File: src/rtl/histo_link_pkg.sv
// Shared definitions for the camera histogram SPI link (serializer and
// deserializer sides).
//   - Word framing: four bytes per 32-bit word.
//   - Byte order: least-significant byte first on the wire.
//   - Bit order: MSB first within each byte.
//   - SPI mode 0: data is sampled on SCLK rising edges.
package histo_link_pkg;

    localparam int WORD_BYTES = 4;
    localparam int BYTE_BITS  = 8;
    localparam int WORD_BITS  = WORD_BYTES * BYTE_BITS;
    localparam int SPI_MODE   = 0;

    typedef enum logic {
        LSB_FIRST = 1'b0,
        MSB_FIRST = 1'b1
    } order_e;

    localparam order_e BYTE_ORDER = LSB_FIRST;
    localparam order_e BIT_ORDER  = MSB_FIRST;

    // One-cycle status pulses produced by the receiver.
    typedef struct packed {
        logic word_done;
        logic overrun;
        logic frame_error;
    } link_evt_t;

endpackage

File: src/rtl/spi_pin_sync.sv
// Multi-flop synchronizer for one asynchronous link pin, with rising-edge
// detect on the synchronized level.
//   clk_i   : fast sampling clock
//   rst_i   : synchronous active-high reset
//   pin_i   : asynchronous pin
//   sync_o  : synchronized level (STAGES flops deep)
//   rise_o  : combinational, high for one cycle after sync_o goes 0->1
module spi_pin_sync #(
    parameter int STAGES = 2
) (
    input  logic clk_i,
    input  logic rst_i,
    input  logic pin_i,
    output logic sync_o,
    output logic rise_o
);

    logic [STAGES-1:0] sync_q;
    logic              prev_q;

    always_ff @(posedge clk_i) begin
        if (rst_i) begin
            sync_q <= '0;
            prev_q <= 1'b0;
        end else begin
            sync_q <= {sync_q[STAGES-2:0], pin_i};
            prev_q <= sync_q[STAGES-1];
        end
    end

    assign sync_o = sync_q[STAGES-1];
    assign rise_o = sync_o & ~prev_q;

endmodule

File: src/rtl/histo_deserializer.sv
// Receive side of the histogram SPI link. Oversamples SCLK/MOSI in the
// fast clock domain and rebuilds 32-bit words (LSB byte first, MSB bit
// first), presented on a single-entry ready/valid register.
//   fast_clk_in : system clock, >= 4x SCLK
//   reset       : synchronous active-high reset
//   sclk_in     : SPI clock (async, idles low)
//   mosi_in     : SPI data (async)
//   data_out    : assembled word, first byte in [7:0]
//   data_valid  : data_out holds an unconsumed word
//   data_ready  : downstream accept
//   word_done   : pulse per completed word (accepted or dropped)
//   overrun     : pulse when a word completes while the register is full
//   frame_error : pulse when idle timeout discards a partial word
//   debug       : {byte index, byte being shifted}
module histo_deserializer
    import histo_link_pkg::*;
#(
    parameter int IDLE_TIMEOUT = 64,
    parameter int SYNC_STAGES  = 2
) (
    input  logic                 fast_clk_in,
    input  logic                 reset,
    input  logic                 sclk_in,
    input  logic                 mosi_in,
    output logic [WORD_BITS-1:0] data_out,
    output logic                 data_valid,
    input  logic                 data_ready,
    output logic                 word_done,
    output logic                 overrun,
    output logic                 frame_error,
    output logic [9:0]           debug
);

    localparam int TW = $clog2(IDLE_TIMEOUT + 1);
    typedef logic [TW-1:0] timer_t;
    localparam timer_t TIMEOUT = timer_t'(IDLE_TIMEOUT);

    logic sclk_s, rise, mosi_s, mosi_rise_unused;

    spi_pin_sync #(.STAGES(SYNC_STAGES)) u_sclk_sync (
        .clk_i  (fast_clk_in),
        .rst_i  (reset),
        .pin_i  (sclk_in),
        .sync_o (sclk_s),
        .rise_o (rise)
    );

    // Same depth as SCLK so data and its sampling edge stay aligned.
    spi_pin_sync #(.STAGES(SYNC_STAGES)) u_mosi_sync (
        .clk_i  (fast_clk_in),
        .rst_i  (reset),
        .pin_i  (mosi_in),
        .sync_o (mosi_s),
        .rise_o (mosi_rise_unused)
    );

    logic [4:0]           bit_cnt_q,  bit_cnt_d;
    logic [BYTE_BITS-1:0] shift_q,    shift_d;
    logic [WORD_BITS-1:0] word_q,     word_d;
    logic [WORD_BITS-1:0] data_q,     data_d;
    logic                 valid_q,    valid_d;
    timer_t               idle_q,     idle_d;
    link_evt_t            evt_q,      evt_d;

    logic [BYTE_BITS-1:0] byte_full;
    logic [WORD_BITS-1:0] word_full;
    logic                 word_cmpl;

    // The byte including the bit being sampled this cycle; the final byte
    // of a word goes straight into the output so no extra cycle is spent.
    assign byte_full = {shift_q[BYTE_BITS-2:0], mosi_s};
    assign word_full = {byte_full, word_q[WORD_BITS-BYTE_BITS-1:0]};

    always_comb begin
        bit_cnt_d = bit_cnt_q;
        shift_d   = shift_q;
        word_d    = word_q;
        data_d    = data_q;
        valid_d   = valid_q;
        idle_d    = idle_q;
        evt_d     = '0;
        word_cmpl = 1'b0;

        if (rise) begin
            shift_d   = byte_full;
            bit_cnt_d = bit_cnt_q + 5'd1;
            idle_d    = '0;
            if (bit_cnt_q[2:0] == 3'd7)
                word_d[BYTE_BITS*bit_cnt_q[4:3] +: BYTE_BITS] = byte_full;
            word_cmpl = (bit_cnt_q == 5'd31);
        end else if (idle_q != TIMEOUT) begin
            idle_d = idle_q + timer_t'(1);
        end else if (bit_cnt_q != 5'd0) begin
            // Fires once: bit_cnt is zero afterwards until the next rise.
            bit_cnt_d         = '0;
            shift_d           = '0;
            evt_d.frame_error = 1'b1;
        end

        if (word_cmpl) begin
            evt_d.word_done = 1'b1;
            if (!valid_q || data_ready) begin
                data_d  = word_full;
                valid_d = 1'b1;
            end else begin
                evt_d.overrun = 1'b1;
            end
        end else if (data_ready) begin
            valid_d = 1'b0;
        end
    end

    always_ff @(posedge fast_clk_in) begin
        if (reset) begin
            bit_cnt_q <= '0;
            shift_q   <= '0;
            word_q    <= '0;
            data_q    <= '0;
            valid_q   <= 1'b0;
            idle_q    <= '0;
            evt_q     <= '0;
        end else begin
            bit_cnt_q <= bit_cnt_d;
            shift_q   <= shift_d;
            word_q    <= word_d;
            data_q    <= data_d;
            valid_q   <= valid_d;
            idle_q    <= idle_d;
            evt_q     <= evt_d;
        end
    end

    assign data_out    = data_q;
    assign data_valid  = valid_q;
    assign word_done   = evt_q.word_done;
    assign overrun     = evt_q.overrun;
    assign frame_error = evt_q.frame_error;
    assign debug       = {bit_cnt_q[4:3], shift_q};

endmodule

File: config.mk
export PLATFORM = ihp-sg13g2
export DESIGN_NAME = histo_deserializer
export DESIGN_NICKNAME = d
export VERILOG_FILES = /design/src/rtl/histo_link_pkg.sv /design/src/rtl/spi_pin_sync.sv /design/src/rtl/histo_deserializer.sv
export SDC_FILE = /design/constraint.sdc
export NUM_CORES = 1
export LEC_CHECK = 0
export BUFFER_PORTS_ARGS = -buffer_cell sg13g2_buf_4
export CAP_MARGIN = 20
export CELL_PAD_IN_SITES_DETAIL_PLACEMENT = 1
export CELL_PAD_IN_SITES_GLOBAL_PLACEMENT = 1
export CORE_ASPECT_RATIO = 0.9
export CORE_MARGIN = 20
export CORE_UTILIZATION = 35
export DETAILED_ROUTE_END_ITERATION = 8
export PLACE_DENSITY = 0.64
export SYNTH_ARGS = -nofsm -noshare
export SYNTH_HDL_FRONTEND = slang
export SYNTH_SLANG_ARGS = --single-unit
File: constraint.sdc
create_clock -name fast_clk_in -period 1.5 [get_ports fast_clk_in]
set_input_delay 0.3 -clock fast_clk_in [delete_from_list [all_inputs] [get_ports fast_clk_in]]
set_output_delay 0.3 -clock fast_clk_in [all_outputs]
set_load 0.02 [all_outputs]
==> results of run 1 <==
-- layout make-up --
class                      count  area (um2)  share of cell area, %
multi-input combinational    242        2430                   26.6
sequential                    85        4160                   45.6
clock buffer                  17         749                   8.20
timing repair buffer          91        1100                   12.1
clock inverter                11        59.9                  0.655
tie                           85         617                   6.75
inverter                       3        16.3                  0.179
-- report_power, final --
part | internal (uW) | switching, uW | total [uW]
sequential | 3080 | 7.80 | 3090
clock | 1620 | 734 | 2350
combinational | 43.5 | 63.9 | 107
-- flip-flops by register name (all words and copies together), names as in the netlist, 2 cells and up --
register,cells
u_sclk_sync.sync_q,2
idle_q,7
bit_cnt_q,5
u_mosi_sync.sync_q,2
data_out,32
word_q,24
shift_q,8
-- logic make-up after synthesis --
group	synth area share, %
compound gates	11.3
flops	59.1
xor+xnor	1.44
simple gates	21.8
other cells	0.103
buf+inv	6.26
-- critical path, delay by kind of cell, from the launching register on --
family	cells	cell delay [ps]
buffers and inverters	3	330
AOI/OAI and AO/OA	1	110
and+or+nand+nor	2	400
DFF	1	250
-- per-stage QoR --
| stage | hold WS [ps] | setup slack [ps] | power, uW | utilization, % |
|---|---|---|---|---|
| floorplan | 246 | 504 | 3200 | - |
| global placement | 248 | 296 | 3220 | 43.4 |
| detailed placement | 255 | 267 | 3230 | 43.4 |
| CTS | 135 | 254 | 5600 | 47.6 |
| global route | 130 | 104 | 5720 | 47.6 |
| finish | 154 | 276 | 5550 | 47.6 |
-- placed cells by master (no fill, tap or decap) --
cell type	instances
nand3_1	7
and2_1	4
buf_8	4
buf_2	4
buf_1	31
nor2b_2	1
and3_1	1
nand2_2	20
tiehi	85
xnor2_1	6
or2_1	1
nand2b_1	11
a21oi_1	13
nand3b_1	33
nor2b_1	13
nor3_1	6
or3_1	1
inv_1	14
dfrbpq_1	85
nor2_1	10
a21oi_2	21
nand2_1	46
o21ai_1	41
nand4_1	4
buf_16	16
buf_4	53
xor2_1	1
and4_1	1
nor4_1	1
-- worst paths after layout --
path                                            start                    end  slack (ps)  depth (start not counted)
worst max register to register           bit_cnt_q[0]           data_out[28]         280                          6
worst min-delay path                          sclk_in  u_sclk_sync.sync_q[0]         150                          2
worst max-delay path                     bit_cnt_q[0]           data_out[28]         280                          6
worst min register to register  u_mosi_sync.sync_q[0]  u_mosi_sync.sync_q[1]         260                          1
-- routing by layer --
metal   vias up  GRT usage (%)  wire (um)
Metal1     1535              -          -
Metal2     1183           12.6       6720
Metal3        6           8.99       5710
Metal5        -              0          0
Metal4        0              0         10
==> run_results.csv, run 1 <==
group,metric,value,unit
finish,diodes,0,
power,p_leak,0.638,uW
global_routing,grt_max_degree,17,
floorplanning,core_area,19200,um2
finish,syn2layout_area_growth,29.8,%
cts,path_clk_slew,30,ps
synth,synth.distinct_cells,29,
floorplanning,start_util,36.7,%
global_routing,grt_pass1_wl,19.9,mm
critical_path,crit_chain,"and3_1 > nand4_1 > buf_8 > buf_4 > buf_2 > o21ai_1",
timing,rsz0062_at_grt,"false",
critical_path,arrival,1370,ps
synth,avgSynthCellArea,19.4,um2
route,via_per_inst,5.10,
cts,cts_tree,"built",
timing,finalMaxSlewViolations,0,
outcome,status,"finished with violations",
route,wl,12.4,mm
floorplanning,die_w,189,um
cts,clock_latency,300,ps
critical_path,critical_path.max_fanout,8,
worst_hold_path,hp-class,"in -> reg",
synth,synth_area_leaders,"dfrbpq_1, nand3b_1, o21ai_1",
timing,finalCritPeriodShare,81.6,%
route,drc,0,
cts,root_buffer,"buf_8",
synth,yosysTopAreaCellShare,59.1,%
timing,relSlewSlack,87.9,%
synth,synth-seq-cells,85,
critical_path,required,1650,ps
synth,yosysMostFrequentCell,"dfrbpq_1",
route,wl_per_cell,23.3,um
floorplanning,die_h,175,um
power,peakVddDrop,11700,uV
synth,ys_warn_count,1,
timing,setup_violations,0,
floorplanning,fp.dieArea,33100,um2
floorplanning,pin_count,51,
finish,n_fill_cell,1293,
synth,synth_top_cell_by_area,"dfrbpq_1",
cts,cts-htree-levels,4,
synth,synth_ff_type,"dfrbpq_1",
floorplanning,rows,34,
finish,nNetsFinal,530,
critical_path,cpPeakStageDelay,250,ps
timing,worstMarginPinSlew,304,ps
power,power_density,608,nW/um2
outcome,violations,"max-fanout violations",
cts,hold_buffers,0,
global_routing,grt_pass1_vias,3044,
critical_path,crit_type,"reg -> reg",
synth,syn_inst,363,
cts,clk_path_buf_depth,2,
synth,yosysSeqAreaShare,59.1,%
finish,final_cell_area,9140,um2
global_routing,grt_antenna_before_repair,0,
route,drt_iter0_drc,65,
timing,fmax,0.817,GHz
cts,numClockSinks,85,
placement,dp.cells,506,
timing,hold_viol_final,0,
critical_path,cp-start-kind,"flop",
placement,place_hpwl,9.58,mm
timing,final.setup.tns,0,ps
timing,fin_worst_skew,17.0,ps
placement,io_buffers,50,
cts,postCtsSetupBuffers,0,
finish,drive_gt1_share,22.3,%
global_routing,grt_overflow_total,0,
timing,fin_crit,1220,ps
cts,cts_buffers,17,
critical_path,end_kind,"flop",
synth,yosys-top-cells-count,"dfrbpq_1, nand2_1, o21ai_1",
route,dr.pass1.iters,4,
route,via_count,2724,
floorplanning,taps,0,
cts,ctsResizeCount,0,
placement,place.gp.congestion,0.492,
job,drv_cap,0,
timing,drv_fanout,1,
global_routing,grt_use_total,5.31,%
placement,placed_area,8330,um2
route,ant_nets,0,
finish,final-instance-count-excl-fill,534,
synth,synth_area,7040,um2
critical_path,slowest_stage,"dfrbpq_1",
Power figures use the tool's default switching activity.
==> run 2: changes to the inputs <==
--- a/config.mk
+++ b/config.mk
@@ -5,6 +5,7 @@
 export SDC_FILE = /design/constraint.sdc
 export NUM_CORES = 1
 export LEC_CHECK = 0
+export ABC_AREA = 1
 export BUFFER_PORTS_ARGS = -buffer_cell sg13g2_buf_4
 export CAP_MARGIN = 20
 export CELL_PAD_IN_SITES_DETAIL_PLACEMENT = 1
@@ -13,7 +14,7 @@
 export CORE_MARGIN = 20
 export CORE_UTILIZATION = 35
 export DETAILED_ROUTE_END_ITERATION = 8
-export PLACE_DENSITY = 0.64
+export PLACE_DENSITY = 0.65
 export SYNTH_ARGS = -nofsm -noshare
 export SYNTH_HDL_FRONTEND = slang
 export SYNTH_SLANG_ARGS = --single-unit
==> constraint.sdc (replaced) <==
create_clock -name fast_clk_in -period 1.2 [get_ports fast_clk_in]
set_input_delay 0.24 -clock fast_clk_in [delete_from_list [all_inputs] [get_ports fast_clk_in]]
set_output_delay 0.24 -clock fast_clk_in [all_outputs]
set_load 0.02 [all_outputs]
==> run_results.csv, run 2 <==
group,metric,value,unit
power,p_seq_share,55.7,%
cts,numClockSinks,85,
critical_path,rr_worst_depth,8,
synth,synth_area_leaders,"dfrbpq_1, o21ai_1, a21oi_1",
timing,worstMarginPinSlew,174,ps
floorplanning,taps,0,
synth,yosysMostFrequentCell,"dfrbpq_1",
worst_hold_path,holdPathEnd,"u_mosi_sync.sync_q[0]",
global_routing,grt_pass1_vias,3138,
cts,cts-htree-levels,4,
global_routing,grt_max_degree,17,
global_routing,grt_pass1_wl,19.7,mm
route,wl,12.7,mm
finish,drive_gt1_share,17.8,%
power,power.share.clock,42.5,%
placement,place_hpwl,9.54,mm
power,power_density,769,nW/um2
cts,hold_buffers,0,
power,p_int,5910,uW
critical_path,critical_path.max_fanout,5,
global_routing,grt_antenna_before_repair,0,
floorplanning,fp.dieArea,31500,um2
critical_path,reg2reg_to,"word_q[9]",
placement,io_buffers,50,
floorplanning,die_w,185,um
timing,holdWs,97.4,ps
floorplanning,die_h,170,um
synth,synth.distinct_cells,21,
synth,yosys-top-cells-count,"dfrbpq_1, o21ai_1, nor2_1",
timing,hold_viol_final,0,
cts,path_clk_slew,30,ps
cts,root_buffer,"buf_8",
route,drt_iter0_drc,113,
synth,yosysTopAreaCellShare,62.9,%
power,power.switching,1020,uW
power,combPwrFrac,1.7,%
critical_path,crit_type,"reg -> reg",
timing,fin_crit,1160,ps
synth,yosysSeqAreaShare,62.9,%
job,drv_cap,0,
floorplanning,pin_count,51,
worst_hold_path,worstHoldStart,"mosi_in",
synth,avgSynthCellArea,17.9,um2
finish,fin_util,50.0,%
synth,syn_inst,369,
critical_path,ff2ff_setup_slack,40,ps
timing,finalMaxSlewViolations,0,
route,dr.pass1.iters,7,
route,via_per_inst,5.03,
route,via_count,2802,
placement,place.gp.congestion,0.486,
floorplanning,core_area,18000,um2
route,ant_nets,0,
synth,ys_warn_count,1,
timing,relSlewSlack,93.1,%
outcome,violations,"max-fanout violations",
critical_path,required,1360,ps
placement,dp.cells,519,
finish,syn2layout_area_growth,36.0,%
finish,largest_reg_flops,32,
critical_path,arrival,1320,ps
timing,fin_worst_skew,7.83,ps
finish,final-instance-count-excl-fill,557,
cts,clk_path_buf_depth,2,
cts,cts_buffers,17,
synth,synth-seq-cells,85,
worst_hold_path,hp-class,"in -> reg",
critical_path,cp-start-kind,"flop",
timing,fmax,0.863,GHz
timing,drv_fanout,1,
synth,synth_area,6620,um2
critical_path,end_kind,"flop",
floorplanning,rows,33,
outcome,status,"finished with violations",
power,p_leak,0.568,uW
cts,cts_tree,"built",
timing,setup_violations,0,
synth,synth_ff_type,"dfrbpq_1",
finish,diodes,0,
floorplanning,start_util,36.7,%
finish,nNetsFinal,553,
worst_hold_path,min_path_cells,2,
finish,final_cell_mix,"tiehi, dfrbpq_1, o21ai_1",
route,drc,0,
route,wl_per_cell,22.9,um
power,switching_share,14.7,%
timing,finalCritPeriodShare,96.5,%
power,peakVddDrop,13300,uV
cts,clock_latency,300,ps
global_routing,grt_overflow_total,0,
critical_path,reg2reg_from,"bit_cnt_q[1]",
finish,final_common_cell,"tiehi",
global_routing,grt_use_total,5.55,%
synth,synth_top_cell_by_area,"dfrbpq_1",
==> run 2: cell types whose count changed in the layout (fill, tap and decap cells not counted), moves of 5 or more <==
cell      change
xnor2_1       -5
nand3b_1     -32
nor2b_1      +25
a21oi_1      +28
nand2_2      -17
nand3_1      +10
a21oi_2      -21
inv_1        +16
nor2_1       +38
nand2b_1     -10
buf_2         +8
nand2_1      -27
o21ai_1      +18
==> run 2: stage by stage <==
| stage | setup WS (ps) | power (uW) | TNS, ps | area (um2) |
|---|---|---|---|---|
| after floorplan | 220 | 3970 | 0 | 7230 |
| after global placement | 53.8 | 4010 | 0 | 8060 |
| after detailed placement | 11.8 | 4010 | 0 | 8060 |
| after CTS | 7.70 | 6990 | 0 | 8870 |
| after global routing | -38.1 | 7120 | -292 | 9010 |
| final | 41.7 | 6930 | 0 | 9010 |
==> run 2: power groups by stage <==
stage	sequential [uW]	combinational (uW)	clock [uW]
2_1_floorplan	3890	79.8	0
3_3_place_gp	3890	114	0
3_5_place_dp	3890	116	0
4_1_cts	3860	116	3020
5_1_grt	3860	140	3120
6_report	3860	121	2950
==> run 2: worst max-delay path by stage <==
stage / slack (ps) / depth (start not counted) / to / from
final: 40 / 8 / word_q[9] / bit_cnt_q[1]
after detailed placement: 10 / 7 / data_out[22] / bit_cnt_q[0]
after CTS: 8 / 7 / data_out[22] / bit_cnt_q[2]
after global routing: -40 / 8 / word_q[9] / bit_cnt_q[1]
after floorplan: 220 / 7 / data_out[25] / bit_cnt_q[0]
after global placement: 50 / 7 / data_out[13] / data_ready
==> run 2: layout make-up <==
class / count / area (um2)
fill: 1225 / 9020
sequential: 85 / 4170
multi-input combinational: 240 / 2090
timing repair buffer: 99 / 1210
clock buffer: 17 / 749
tie: 85 / 617
inverter: 20 / 111
clock inverter: 11 / 59.9
==> run 2: cell families after synthesis <==
kind of cell / share of synthesized area [%]
flops: 62.9
xor+xnor: 0.219
other cells: 0.110
compound gates: 13.7
simple gates: 17.4
buf+inv: 5.70
==> run 2: what timing repair did <==
item | CTS | global route
gates resized for setup | 0 | 10
setup endpoints to repair | 0 | 49
setup buffers | 0 | 10
==> run 2: worst max-delay path, stage by stage, from the launching register on <==
cell and delay (ps):
dfrbpq_1 200, nand2_2 70, buf_1 110, nor2_1 90, nand2_2 110, nor2_2 170
buf_2 140, o21ai_1 70, a21oi_1 80
==> run 2: routing by layer <==
metal   global-route usage (%)  vias to the layer above  wire length [um]  share of wire [%]
Metal5                       0                        -                 0                  0
Metal4                   0.144                        0                57               0.45
Metal3                    9.06                       12              5670                 44
Metal2                    13.5                     1215              7010                 55
Metal1                       -                     1575                 -                  -
